**src/rtl/ccsds_derand_stream_if.sv**
```systemverilog
// Byte-stream bundle for the CCSDS derandomiser.
// Upstream beat, downstream beat and both handshakes.
interface ccsds_derand_stream_if #(
  parameter int W = 1
);
  logic           cvcdu_new;
  logic [8*W-1:0] data_in;
  logic           data_valid_in;
  logic           data_ready_out;
  logic [8*W-1:0] data_out;
  logic [8*W-1:0] noise_out;
  logic           data_valid_out;
  logic           data_ready_in;
  logic           frame_last_out;
  logic           overrun_out;

  modport master (
    output cvcdu_new,
    output data_in,
    output data_valid_in,
    output data_ready_in,
    input  data_ready_out,
    input  data_out,
    input  noise_out,
    input  data_valid_out,
    input  frame_last_out,
    input  overrun_out
  );

  modport slave (
    input  cvcdu_new,
    input  data_in,
    input  data_valid_in,
    input  data_ready_in,
    output data_ready_out,
    output data_out,
    output noise_out,
    output data_valid_out,
    output frame_last_out,
    output overrun_out
  );
endinterface

```
**src/rtl/ccsds_derand_stream.sv**
```systemverilog
// CCSDS PN derandomiser, BYTES_PER_BEAT bytes per beat,
// with CVCDU position tracking and a one-deep output register.
module ccsds_derand_stream #(
  parameter int         BYTES_PER_BEAT = 1,
  parameter int         FRAME_BYTES    = 1020,
  parameter logic [7:0] POLY           = 8'hA9,
  parameter logic [7:0] SEED           = 8'hFF
) (
  input logic                  clk_in,
  input logic                  rst_in,
  ccsds_derand_stream_if.slave io
);
  localparam int W  = BYTES_PER_BEAT;
  localparam int NB = 8 * W;
  localparam int CW = $clog2(FRAME_BYTES + 1);

  typedef logic [CW-1:0] cnt_t;

  localparam cnt_t FRAME_END = cnt_t'(FRAME_BYTES);
  localparam cnt_t LAST_BASE = cnt_t'(FRAME_BYTES - W);
  localparam cnt_t STEP      = cnt_t'(W);

  logic [7:0]    lfsr;
  cnt_t          cnt;
  logic          accept;
  logic [7:0]    st_start;
  logic [7:0]    st_next;
  logic [7:0]    walk;
  logic [NB-1:0] noise;
  cnt_t          base;
  cnt_t          base_next;
  logic          is_last;
  logic          is_over;

  assign io.data_ready_out = !io.data_valid_out
                          || io.data_ready_in;
  assign accept = io.data_valid_in
               && io.data_ready_out;

  assign st_start = io.cvcdu_new ? SEED : lfsr;
  assign base     = io.cvcdu_new ? '0 : cnt;

  // walk[0] is the next PN bit; the tap mask selects
  // the sequence terms that form the bit 8 steps ahead
  always_comb begin
    walk  = st_start;
    noise = '0;
    for (int k = 0; k < NB; k++) begin
      noise[NB-1-k] = walk[0];
      walk = {^(walk & POLY), walk[7:1]};
    end
    st_next = walk;
  end

  assign is_last   = (base == LAST_BASE);
  assign is_over   = (base >= FRAME_END);
  assign base_next = is_over ? FRAME_END
                             : base + STEP;

  always_ff @(posedge clk_in) begin
    if (rst_in) begin
      lfsr              <= SEED;
      cnt               <= '0;
      io.data_valid_out <= 1'b0;
      io.data_out       <= '0;
      io.noise_out      <= '0;
      io.frame_last_out <= 1'b0;
      io.overrun_out    <= 1'b0;
    end else if (accept) begin
      lfsr              <= st_next;
      cnt               <= base_next;
      io.data_valid_out <= 1'b1;
      io.data_out       <= io.data_in ^ noise;
      io.noise_out      <= noise;
      io.frame_last_out <= is_last;
      io.overrun_out    <= is_over;
    end else if (io.data_ready_in) begin
      io.data_valid_out <= 1'b0;
    end
  end
endmodule

```
**src/flat_wrapper.sv**
```systemverilog
// flat-port wrapper written by rule: the top's interface ports become plain ports
module ccsds_derand_stream_flat 
#(
  parameter int         BYTES_PER_BEAT = 1,
  parameter int         FRAME_BYTES    = 1020,
  parameter logic [7:0] POLY           = 8'hA9,
  parameter logic [7:0] SEED           = 8'hFF
)
  (clk_in, rst_in, io_cvcdu_new, io_data_in, io_data_valid_in, io_data_ready_in, io_data_ready_out, io_data_out, io_noise_out, io_data_valid_out, io_frame_last_out, io_overrun_out);
  ccsds_derand_stream_if #(.W(1)) io_i ();
  input logic clk_in;
  input logic rst_in;
  input wire logic [$bits(io_i.cvcdu_new)-1:0] io_cvcdu_new;
  input wire logic [$bits(io_i.data_in)-1:0] io_data_in;
  input wire logic [$bits(io_i.data_valid_in)-1:0] io_data_valid_in;
  input wire logic [$bits(io_i.data_ready_in)-1:0] io_data_ready_in;
  output wire logic [$bits(io_i.data_ready_out)-1:0] io_data_ready_out;
  output wire logic [$bits(io_i.data_out)-1:0] io_data_out;
  output wire logic [$bits(io_i.noise_out)-1:0] io_noise_out;
  output wire logic [$bits(io_i.data_valid_out)-1:0] io_data_valid_out;
  output wire logic [$bits(io_i.frame_last_out)-1:0] io_frame_last_out;
  output wire logic [$bits(io_i.overrun_out)-1:0] io_overrun_out;
  assign io_i.cvcdu_new = io_cvcdu_new;
  assign io_i.data_in = io_data_in;
  assign io_i.data_valid_in = io_data_valid_in;
  assign io_i.data_ready_in = io_data_ready_in;
  assign io_data_ready_out = io_i.data_ready_out;
  assign io_data_out = io_i.data_out;
  assign io_noise_out = io_i.noise_out;
  assign io_data_valid_out = io_i.data_valid_out;
  assign io_frame_last_out = io_i.frame_last_out;
  assign io_overrun_out = io_i.overrun_out;
  ccsds_derand_stream #(.BYTES_PER_BEAT(BYTES_PER_BEAT), .FRAME_BYTES(FRAME_BYTES), .POLY(POLY), .SEED(SEED)) u_core (.clk_in(clk_in), .rst_in(rst_in), .io(io_i));
endmodule
```
**config.mk**
```make
export PLATFORM = ihp-sg13g2
export DESIGN_NAME = ccsds_derand_stream_flat
export DESIGN_NICKNAME = d
export VERILOG_FILES = /design/src/rtl/ccsds_derand_stream_if.sv /design/src/rtl/ccsds_derand_stream.sv /design/src/flat_wrapper.sv
export SDC_FILE = /design/constraint.sdc
export NUM_CORES = 1
export LEC_CHECK = 0
export BUFFER_PORTS_ARGS = -buffer_cell sg13g2_buf_2
export CAP_MARGIN = 0
export CORE_MARGIN = 30
export CORE_UTILIZATION = 45
export DETAILED_ROUTE_END_ITERATION = 7
export GPL_ROUTABILITY_DRIVEN = 0
export GPL_TIMING_DRIVEN = 0
export PLACE_DENSITY = 0.69
export SLEW_MARGIN = 10
export SYNTH_ARGS = -nofsm -noshare
export SYNTH_HDL_FRONTEND = slang
export SYNTH_SLANG_ARGS = --single-unit
```
**constraint.sdc**
```tcl
create_clock -name clk_in -period 0.9 [get_ports clk_in]
set_input_delay 0.135 -clock clk_in [delete_from_list [all_inputs] [get_ports clk_in]]
set_output_delay 0.135 -clock clk_in [all_outputs]
set_load 0.05 [all_outputs]
```
[Yosys cells after proc, flatten, opt, wreduce, memory -nomap -nowiden]
Cells that the tools add are included.
Storage, ports and cells
  bits in registers: 37
  bits in latches: 0
  RAM bits: 0
  ROM bits: 0
  input port bits: 13
  logic and storage cells: 28
  memories kept: 0
Operators by class
  add/subtract/negate cells: 1
  multiply operators: 0
  div/mod/pow operators: 0
  order comparisons: 1
  equal/unequal tests: 1
  shift-type cells: 0
  multiplexer cells: 5
  bitwise operators: 1
  reduce and logical (&&, ||, !) cells: 12
Operators with widths (number)
  $reduce_xor 8->1: 8
  $mux 10: 2
  $add 10x1->10 const B: 1
  $eq 10x10->1 const B: 1
  $ge 10x10->1 const B: 1
  $mux 8: 1
  $xor 8x8->8: 1
  $mux 1: 2
  $reduce_bool 2->1: 1
  $logic_and 1x1->1: 1
  $logic_not 1->1: 1
  $logic_or 1x1->1: 1

[Longest topological paths before layout]
Gate-level depths: netlist (run 1).
  word-level depth: 9
  depth in mapped cells: 7

[Worst setup path before layout (run 1)]
No wires, ideal clock.
  kind: flip-flop to flip-flop
  start point: register, netlist name u_core.io.data_valid_out
  end point: register u_core.cnt[9]
  arrival: 1214 ps
  required time: 762 ps
  setup slack: -452 ps
  cell stages (with the launch flop): 6
  buffers on the path: 2
  cell sequence: dfrbpq_1 nand2b_1 and2_1 buf_2 buf_2 a221oi_1
Between the ends
  longest elaborated chain between the ends: 3
Ends and longest elaborated chain
  $logic_not 1->1: RTL line ccsds_derand_stream.sv:35  | assign io.data_ready_out = !io.data_valid_out
  $logic_or 1x1->1: RTL line ccsds_derand_stream.sv:36  | || io.data_ready_in;
  named net io_data_ready_out: RTL line flat_wrapper.sv:17  | output wire logic [$bits(io_i.data_ready_out)-1:0] io_data_ready_out;
  $logic_and 1x1->1: RTL line ccsds_derand_stream.sv:38  | && io.data_ready_out;
  to (signal assigned): RTL line ccsds_derand_stream.sv:71  | cnt <= base_next;
  to (decl): RTL line ccsds_derand_stream.sv:24  | cnt_t cnt;
The timed path passes the listed nets, and every way through them passes these cells.
A chain may end at the register's enable or synchronous reset.

[Final worst setup path (run 1)]
  start point: register u_core.cnt[2]
  end point: register u_core.cnt[0]
Between the ends
  longest elaborated chain between the ends: 3
Ends and longest elaborated chain
  $mux 10: RTL line ccsds_derand_stream.sv:41  | assign base = io.cvcdu_new ? '0 : cnt;
  $ge 10x10->1: RTL line ccsds_derand_stream.sv:56  | assign is_over = (base >= FRAME_END);
  $mux 10: RTL line ccsds_derand_stream.sv:57  | assign base_next = is_over ? FRAME_END
No other way between the ends.

==> results of run 1 <==
[cell usage in the layout (no fill, tap or decap)]
| cell | instances |
|---|---|
| a21o_1 | 5 |
| a21oi_1 | 12 |
| a21oi_2 | 15 |
| a221oi_1 | 2 |
| a22oi_1 | 2 |
| and2_1 | 5 |
| and2_2 | 1 |
| and3_1 | 1 |
| buf_1 | 44 |
| buf_16 | 14 |
| buf_2 | 43 |
| buf_4 | 9 |
| buf_8 | 9 |
| dfrbpq_1 | 20 |
| dfrbpq_2 | 17 |
| inv_1 | 8 |
| nand2_1 | 10 |
| nand2_2 | 15 |
| nand2b_1 | 4 |
| nand3_1 | 3 |
| nand4_1 | 2 |
| nor2_1 | 17 |
| nor2_2 | 15 |
| nor2b_1 | 1 |
| nor3_1 | 7 |
| nor3_2 | 13 |
| nor4_1 | 1 |
| nor4_2 | 5 |
| o21ai_1 | 11 |
| or2_1 | 1 |
| or4_1 | 1 |
| or4_2 | 1 |
| tiehi | 37 |
| xnor2_1 | 18 |
| xor2_1 | 3 |
[critical path, cell delays in order, from the launching register on]
cell and delay, ns:
dfrbpq_2 0.20, nand3_1 0.16, nor4_2 0.21, buf_8 0.13, buf_8 0.07, buf_1 0.06
nor3_1 0.04, a21oi_1 0.07, nor2_1 0.04
[through the flow]
stage | hold slack [ns] | std cells | power, mW | cell area (sq um)
floorplan | 0.238 | 265 | 2.90 | 3970
global placement | 0.283 | 297 | 3.06 | 4260
detailed placement | 0.286 | 312 | 3.10 | 4370
CTS | 0.0902 | 367 | 4.20 | 5520
global route | 0.0930 | 372 | 4.44 | 5810
finish | 0.106 | 372 | 4.30 | 5810
[power breakdown]
part,switching (mW),total [mW],internal (mW)
combinational,0.544,1.04,0.494
clock,0.421,0.847,0.426
sequential,0.0632,2.41,2.35
[layer usage]
| layer | vias up | global-route usage, % |
|---|---|---|
| Metal5 | - | 0 |
| Metal4 | 0 | 0.0616 |
| Metal3 | 80 | 8.71 |
| Metal2 | 971 | 15.2 |
| Metal1 | 1056 | - |
[flip-flops by register name (all words and copies together), names as in the netlist]
signal / flops
u_core.io.overrun_out: 1
u_core.io.frame_last_out: 1
u_core.cnt: 10
u_core.io.data_valid_out: 1
u_core.io.data_out: 8
u_core.io.noise_out: 8
u_core.lfsr: 8
[worst max path at each step]
| stage | endpoint | slack (ns) | depth (start not counted) | startpoint |
|---|---|---|---|---|
| finish | u_core.cnt[0] | -0.19 | 8 | u_core.cnt[2] |
| global route | u_core.cnt[1] | -0.24 | 7 | u_core.cnt[8] |
| CTS | u_core.cnt[1] | -0.16 | 7 | u_core.cnt[5] |
| detailed placement | u_core.lfsr[1] | -0.57 | 9 | io_data_ready_in |
| global placement | u_core.cnt[6] | -0.25 | 6 | io_cvcdu_new |
| floorplan | u_core.lfsr[0] | -0.30 | 6 | u_core.io.data_valid_out |
[kinds of logic after synthesis]
logic type,after synthesis,share of synthesized area (%)
DFF,37,49.4
AOI/OAI and AO/OA,47,12.5
buffers and inverters,20,5.24
xor gates and xnor gates,21,8.30
and+or+nand+nor,103,24.4
other,1,0.198
[repair_timing]
item                                    CTS  global route
pin swaps                                39            32
hold buffers                              0             0
endpoints found under the setup margin   36            38
setup buffers                            40            11
gates resized for setup                 101            42
[area by class of cell]
class | instances | area, sq um
clock inverter | 3 | 16.3
clock buffer | 13 | 160
multi-input combinational | 171 | 1970
timing repair buffer | 93 | 1230
buffer | 13 | 296
fill | 342 | 1990
sequential | 37 | 1840
tie | 37 | 269
inverter | 5 | 27.2
==> flow_metrics.env, run 1 <==
export IMPL_hold_path_class="input port to register"
export IMPL_route_vias_total=2107
export IMPL_clockBufferDepth=2
export IMPL_rrSetupSlack_ns=-0.19
export IMPL_drt_iter0_markers=154
export IMPL_synth_largest_area_cell="dfrbpq_1"
export IMPL_routedWlPerCell_microns=27.0
export IMPL_r2r_cells=8
export IMPL_synthTopCellsByCount="dfrbpq_1 (37), nor2_1 (32), a21oi_1 (27)"
export IMPL_endpoint_kind="register"
export IMPL_yosys_cell_count_top_type="dfrbpq_1"
export IMPL_cp_max_fo=2
export IMPL_hold_violations=0
export IMPL_power_density_nw_per_um2=740
export IMPL_drv_fanout=0
export IMPL_worst_hold_startpoint="io_data_valid_in"
export IMPL_portBuffers=32
export IMPL_clockRootBuffer="buf_4"
export IMPL_ys_ff_latch=37
export IMPL_grt_total_usage_pct=5.82
export IMPL_finalMaxSlewViolations=0
export IMPL_cts_max_level=3
export IMPL_tapCellCount=0
export IMPL_r2r_start="u_core.cnt[2]"
export IMPL_ir_worst_vdd_v=0.00822
export IMPL_wl_microns=10000
export IMPL_pre_cts_ws_ns=-0.574
export IMPL_fp_row_count=23
export IMPL_tritoncts="built"
export IMPL_highest_layer="Metal4"
export IMPL_numCtsBuffers=9
export IMPL_die_area_sq_um=22600
export IMPL_netlist_area_sq_um=3670
export IMPL_grt_antenna_before_repair=0
export IMPL_cp_arrival_ns=1.20
export IMPL_fmax_mhz=917
export IMPL_fin_nets=380
export IMPL_worstMarginPinSlew_ns=0.251
export IMPL_synth_distinct_cells=29
export IMPL_final_antenna_net_count=0
export IMPL_setup_viol=36
export IMPL_yosys_warnings=1
export IMPL_core_sq_um=7800
export IMPL_synth_top_area_share_pct=49.4
export IMPL_maxSlewHeadroom_pct=90.0
export IMPL_grt_max_degree=9
export IMPL_netlist_instances=229
export IMPL_critPathLaunchType="register"
export IMPL_via_per_inst=5.66
export IMPL_fin_util_pct=74.4
export IMPL_leakagePower_nw=175
export IMPL_seq_area_frac_synth_pct=49.4
export IMPL_crit_type="register to register"
export IMPL_drc=0
export IMPL_drv_cap=0
export IMPL_wl_metal2_microns=5540
export IMPL_violations="setup timing"
export IMPL_min_to="u_core.io.data_valid_out"
export IMPL_dieHeight_microns=150
export IMPL_drive_above_1_share_pct=42.2
export IMPL_status="finished with violations"
export IMPL_die_w_microns=150
export IMPL_grt_pass1_wl_microns=14100
export IMPL_synthTopCellsByArea="dfrbpq_1 (49%), xnor2_1 (7.1%), a21oi_1 (6.7%), nor2_1 (6.3%), nand2_1 (4.7%)"
export IMPL_rr_endpoint="u_core.cnt[0]"
export IMPL_rsz0062_at_grt="true"
export IMPL_syn_area_per_cell_sq_um=16.0
export IMPL_num_io_pins=33
export IMPL_route_metal3_wl_microns=4080
export IMPL_holdPathStages=3
export IMPL_worstPathRequired_ns=1.01
export IMPL_metal4WireLength_microns=406
export IMPL_path_clk_slew_ns=0.05
export IMPL_gr_total_overflow=0
export IMPL_min_period_over_period_pct=121
export IMPL_fin_skew_ns=0.00900
export IMPL_cts_sinks=37
export IMPL_first_pass_iters=4
export IMPL_fin_ws_ns=-0.191
export IMPL_grt_pass1_vias=2065
export IMPL_dp_hpwl_microns=6370
export IMPL_area_delta_synth_final_pct=58.3
export IMPL_synth_main_ff_cell="dfrbpq_1"
export IMPL_fin_tns_setup_ns=-3.30
export IMPL_antenna_cells=0
export IMPL_start_util_pct=47.0
export IMPL_fin_crit_ns=1.09
export IMPL_insertion_delay_ns=0.23
(Power assumes the default switching activity.)
==> inputs of run 2 (changes only) <==
- SETUP_SLACK_MARGIN: unset -> 0.2
==> run 2 against run 1 <==
- highest routed layer is now Metal5
- worst setup slack got worse by 0.069 ns
- clock power is 3.2% higher
- critical endpoint is now u_core.cnt[9]
- final area is 12% higher
- cell count increased by 6.2%
- via count grew 13%
- maximum frequency decreased by 6.0%
- sequential cell count is the same
- the run still ends with setup timing unresolved
- register-to-register slack got worse by 0.07 ns
- sequential power hardly changed
- combinational power up 36%
- critical path depth did not move
==> flow_metrics.env, run 2 (synthesized netlist as in run 1, its figures left out) <==
export IMPL_gr_total_overflow=0
export IMPL_swShare_pct=25.2
export IMPL_grt_pass1_vias=2209
export IMPL_design_area_sq_um=6520
export IMPL_die_area_sq_um=22600
export IMPL_fmax_mhz=862
export IMPL_grt_antenna_before_repair=0
export IMPL_fin_crit_ns=1.16
export IMPL_startpoint="u_core.cnt[8]"
export IMPL_dp_hpwl_microns=6460
export IMPL_dieHeight_microns=150
export IMPL_worst_hold_startpoint="io_data_valid_in"
export IMPL_clockBufferDepth=2
export IMPL_area_delta_synth_final_pct=77.7
export IMPL_via_per_inst=6.03
export IMPL_drive_above_1_share_pct=49.9
export IMPL_first_pass_iters=4
export IMPL_drv_fanout=0
export IMPL_worstPathRequired_ns=0.98
export IMPL_regArea_sq_um=1870
export IMPL_antenna_cells=0
export IMPL_cts_max_level=3
export IMPL_drv_cap=0
export IMPL_cp_arrival_ns=1.24
export IMPL_ir_worst_vdd_v=0.00700
export IMPL_tritoncts="built"
export IMPL_crit_buf_inv=4
export IMPL_intPower_mw=3.53
export IMPL_seqPwrFrac_pct=51.7
export IMPL_fin_nets=403
export IMPL_highest_layer="Metal5"
export IMPL_maxSlewHeadroom_pct=89.0
export IMPL_fp_row_count=23
export IMPL_critPathLaunchType="register"
export IMPL_tapCellCount=0
export IMPL_hold_path_class="input port to register"
export IMPL_final_common_cell="buf_1"
export IMPL_crit_slowest_cell="dfrbpq_2"
export IMPL_grt_total_usage_pct=6.43
export IMPL_dpl_cell_area_sq_um=4370
export IMPL_cts_sinks=37
export IMPL_slowest_delay_ns=0.20
export IMPL_status="finished with violations"
export IMPL_largest_reg_flops=10
export IMPL_grt_max_degree=9
export IMPL_wl_metal2_microns=6440
export IMPL_min_period_over_period_pct=129
export IMPL_worstMarginPinSlew_ns=0.275
export IMPL_die_w_microns=150
export IMPL_finalMaxSlewViolations=0
export IMPL_portBuffers=32
export IMPL_rsz0062_at_grt="true"
export IMPL_crit_chain="nand4_1, buf_1, buf_1, buf_1, buf_2, nor3_2, nand2_1, a221oi_1"
export IMPL_endpoint_kind="register"
export IMPL_r2r_cells=8
export IMPL_drt_iter0_markers=260
export IMPL_leakagePower_nw=162
export IMPL_pre_cts_ws_ns=-0.578
export IMPL_holdPathStages=3
export IMPL_cp_depth=8
export IMPL_multi_input_area_sq_um=2000
export IMPL_core_sq_um=7800
export IMPL_drc=0
export IMPL_cp_top_family="simple AND/OR/NAND/NOR gates"
export IMPL_hold_violations=0
export IMPL_wl_microns=12300
export IMPL_fin_tns_setup_ns=-3.23
export IMPL_start_util_pct=47.0
export IMPL_num_io_pins=33
export IMPL_insertion_delay_ns=0.23
export IMPL_final_antenna_net_count=0
export IMPL_path_clk_slew_ns=0.04
export IMPL_r2r_start="u_core.cnt[8]"
export IMPL_p_comb_share_pct=29.8
export IMPL_numCtsBuffers=9
export IMPL_pwr_share_clk_pct=18.5
export IMPL_route_metal3_wl_microns=4670
export IMPL_cp_max_fo=2
export IMPL_p_sw_mw=1.19
export IMPL_metal4WireLength_microns=1170
export IMPL_num_fill_cells=241
export IMPL_clockRootBuffer="buf_4"
export IMPL_fin_skew_ns=0.0102
export IMPL_crit_type="register to register"
export IMPL_routedWlPerCell_microns=31.2
export IMPL_power_density_nw_per_um2=723
export IMPL_setup_viol=32
export IMPL_layout_common_cells="buf_1 (51), tiehi (37), dfrbpq_2 (34)"
export IMPL_largest_register="u_core.cnt"
export IMPL_crit_path_frequent_cell="buf_1"
export IMPL_route_vias_total=2383
export IMPL_grt_pass1_wl_microns=15600
export IMPL_violations="setup timing"
export IMPL_fin_ws_ns=-0.260
[run 2: changes by cell type in the layout (fill, tap and decap cells not counted), sizes merged]
cell and delta:
buf +23
[run 2: metal layers]
layer / global-route usage, % / vias up
Metal5: 0 / -
Metal4: 0.185 / 2
Metal3: 9.14 / 168
Metal2: 17.4 / 1113
Metal1: - / 1100
[run 2: worst reg2reg max path, delay by kind of cell, from the launching register on]
family | cells | stage delay, ns
AOI/OAI and AO/OA | 1 | 0.15
buffers and inverters | 4 | 0.32
DFF | 1 | 0.20
and+or+nand+nor | 3 | 0.35
[run 2: power by group through the flow]
stage | registers (mW) | clock network (mW) | logic, mW
final | 2.44 | 0.874 | 1.41
after global routing | 2.44 | 0.948 | 1.46
after CTS | 2.41 | 0.856 | 1.14
after detailed placement | 2.43 | 0 | 0.673
after global placement | 2.42 | 0 | 0.642
after floorplan | 2.51 | 0 | 0.393
[run 2: path summary, 6_finish.rpt]
path                            slack [ns]                        to
worst max-delay path                 -0.26             u_core.cnt[9]
worst min-delay path                  0.12  u_core.io.data_valid_out
worst max register to register       -0.26             u_core.cnt[9]
worst min register to register        0.32     u_core.io.data_out[6]
[run 2: layout make-up]
cell class                 instances  share of cell area, %
clock buffer                      13                   2.45
buffer                            15                   5.62
tie                               37                   4.12
multi-input combinational        171                   30.7
clock inverter                     3                  0.250
sequential                        37                   28.7
inverter                           5                  0.417
timing repair buffer             114                   27.7
[run 2: through the flow]
| step | utilization (%) | hold slack (ns) | power, mW | std cells |
|---|---|---|---|---|
| final | 83.6 | 0.120 | 4.72 | 395 |
| after global routing | 83.6 | 0.0996 | 4.85 | 395 |
| after CTS | 76.8 | 0.0895 | 4.40 | 379 |
| after detailed placement | 56.0 | 0.288 | 3.10 | 312 |
| after global placement | 54.6 | 0.284 | 3.06 | 297 |
| after floorplan | - | 0.238 | 2.90 | 265 |
[run 2: repair_timing]
action | CTS | global route
setup endpoints to repair | 57 | 57
setup buffers | 51 | 16
pin swaps | 42 | 32
cloned | 0 | 0
endpoints found under the hold margin | 0 | 0
gates resized for setup | 153 | 67
hold buffers | 0 | 0
==> inputs of run 3 (changes only) <==
- ABC_AREA: unset -> 1
==> run 3 against run 2 <==
- the run still ends with setup timing unresolved
- final area up 0.75%
- clock skew down 0.0031 ns
- synthesized cell count is 10% higher
- maximum frequency down 10%
- largest cell class unchanged
- largest power group unchanged
==> flow_metrics.env, run 3 <==
export IMPL_route_vias_total=2460
export IMPL_yosys_warnings=1
export IMPL_final_antenna_net_count=0
export IMPL_grt_pass1_vias=2296
export IMPL_min_period_over_period_pct=144
export IMPL_numCtsBuffers=9
export IMPL_num_io_pins=33
export IMPL_dpl_cell_area_sq_um=4730
export IMPL_first_pass_iters=4
export IMPL_drive_above_1_share_pct=39.1
export IMPL_hold_path_class="input port to register"
export IMPL_insertion_delay_ns=0.23
export IMPL_fin_tns_setup_ns=-6.91
export IMPL_via_per_inst=5.69
export IMPL_status="finished with violations"
export IMPL_gr_total_overflow=0
export IMPL_dp_hpwl_microns=6240
export IMPL_cp_max_fo=4
export IMPL_p_sw_mw=1.56
export IMPL_setup_viol=38
export IMPL_antenna_cells=0
export IMPL_fin_nets=440
export IMPL_start_util_pct=46.2
export IMPL_synth_distinct_cells=27
export IMPL_leakagePower_nw=192
export IMPL_synth_main_ff_cell="dfrbpq_1"
export IMPL_fin_skew_ns=0.00712
export IMPL_drv_fanout=0
export IMPL_finalMaxSlewViolations=0
export IMPL_design_area_sq_um=6570
export IMPL_area_delta_synth_final_pct=70.2
export IMPL_dp_cells=331
export IMPL_clockRootBuffer="buf_4"
export IMPL_worstMarginPinSlew_ns=0.186
export IMPL_fin_ws_ns=-0.395
export IMPL_swShare_pct=29.1
export IMPL_ir_worst_vdd_v=0.00875
export IMPL_drc=0
export IMPL_endpoint_kind="register"
export IMPL_crit_type="register to register"
export IMPL_maxSlewHeadroom_pct=92.6
export IMPL_path_clk_slew_ns=0.05
export IMPL_fp_row_count=24
export IMPL_worstPathRequired_ns=1.01
export IMPL_clockBufferDepth=2
export IMPL_synthTopCellsByArea="dfrbpq_1 (47%), nand2_1 (8.3%), o21ai_1 (7.8%), a21oi_1 (7.3%), xnor2_1 (5.6%)"
export IMPL_hold_violations=0
export IMPL_netlist_instances=253
export IMPL_cts_sinks=37
export IMPL_largest_register="u_core.cnt"
export IMPL_power_density_nw_per_um2=818
export IMPL_tapCellCount=0
export IMPL_final_common_cell="buf_1"
export IMPL_grt_antenna_before_repair=0
export IMPL_fmax_mhz=772
export IMPL_largest_reg_flops=10
export IMPL_grt_total_usage_pct=5.58
export IMPL_grt_max_degree=9
export IMPL_fin_crit_ns=1.30
export IMPL_die_w_microns=153
export IMPL_synth_largest_area_cell="dfrbpq_1"
export IMPL_seqPwrFrac_pct=47.9
export IMPL_critPathLaunchType="register"
export IMPL_syn_area_per_cell_sq_um=15.3
export IMPL_drv_cap=0
export IMPL_yosys_cell_count_top_type="nand2_1"
export IMPL_tritoncts="built"
export IMPL_layout_common_cells="buf_1 (79), tiehi (37), o21ai_1 (33)"
export IMPL_synth_top_area_share_pct=46.9
export IMPL_wl_microns=11300
export IMPL_rsz0062_at_grt="true"
export IMPL_portBuffers=30
export IMPL_seq_area_frac_synth_pct=46.9
export IMPL_grt_pass1_wl_microns=14800
export IMPL_p_comb_share_pct=36.2
export IMPL_pwr_share_clk_pct=15.9
export IMPL_violations="setup timing"
export IMPL_netlist_area_sq_um=3860
export IMPL_intPower_mw=3.81
export IMPL_cp_arrival_ns=1.41
export IMPL_dieHeight_microns=153
export IMPL_die_area_sq_um=23300
export IMPL_routedWlPerCell_microns=26.1
export IMPL_cts_max_level=3
export IMPL_drt_iter0_markers=264
export IMPL_final_cells=432
export IMPL_core_sq_um=8360
export IMPL_synthTopCellsByCount="nand2_1 (44), dfrbpq_1 (37), o21ai_1 (33)"
export IMPL_ys_ff_latch=37
## run 3: stage by stage
stage	power, mW	hold slack (ns)	util (%)	setup WS [ns]
after detailed placement	3.82	0.300	56.6	-0.703
after global routing	5.61	0.109	78.6	-0.474
final	5.37	0.126	78.6	-0.395
after floorplan	3.54	0.283	-	-0.324
after global placement	3.78	0.296	55.6	-0.524
after CTS	5.05	0.123	72.2	-0.299
## run 3: routing by layer
layer,up-vias,global-route usage (%),wire length [microns]
Metal5,-,0,5
Metal1,1191,-,-
Metal2,1099,14.3,5680
Metal4,2,0.115,1120
Metal3,168,8.59,4480
## run 3: logic make-up after synthesis
kind of cell,after synthesis,share of synthesized area [%]
AO/OA/AOI/OAI,70,17.2
XOR/XNOR,23,8.65
buffers and inverters,30,7.05
flip-flops,37,46.9
other,1,0.188
AND/OR/NAND/NOR,92,20.0
## run 3: layout make-up
cell class	count	area, sq um
Clock buffer	13	160
Fill cell	291	1790
Tie cell	37	269
Inverter	18	152
Buffer	12	386
Sequential cell	37	1850
Timing Repair Buffer	127	1730
Multi-Input combinational cell	185	2000
Clock inverter	3	16.3
## run 3: power groups by stage
stage | registers (mW) | clock network, mW | logic [mW]
detailed placement | 2.53 | 0 | 1.28
finish | 2.57 | 0.853 | 1.95
floorplan | 2.63 | 0 | 0.910
global placement | 2.53 | 0 | 1.25
CTS | 2.53 | 0.863 | 1.65
global route | 2.58 | 0.949 | 2.07
## run 3: worst max-delay path: stages, from the launching register on
cell and delay, ns:
dfrbpq_1 0.23, nor2_2 0.06, nand2_1 0.05, nand2_1 0.12, nand2_1 0.09, nand2_1 0.09
nand2_2 0.06, nand2_2 0.08, xnor2_1 0.11, nand2_2 0.05, nand2_2 0.07, nand2b_2 0.03
nand3_1 0.08, nand2_1 0.04
## run 3: repair_timing
action,in CTS,in global routing
pin swaps,29,34
endpoints found under the setup margin,57,57
cloned,0,0
gates resized for setup,115,54
hold buffers,0,0
setup buffers,65,20
## run 3: path summary, 6_finish.rpt
kind	from	endpoint	slack [ns]	cells past startpoint
setup / recovery	u_core.lfsr[1]	u_core.lfsr[6]	-0.40	13
hold / removal	rst_in	u_core.lfsr[1]	0.13	3
setup reg to reg	u_core.lfsr[1]	u_core.lfsr[6]	-0.40	13
hold reg to reg	u_core.cnt[9]	u_core.cnt[9]	0.31	2
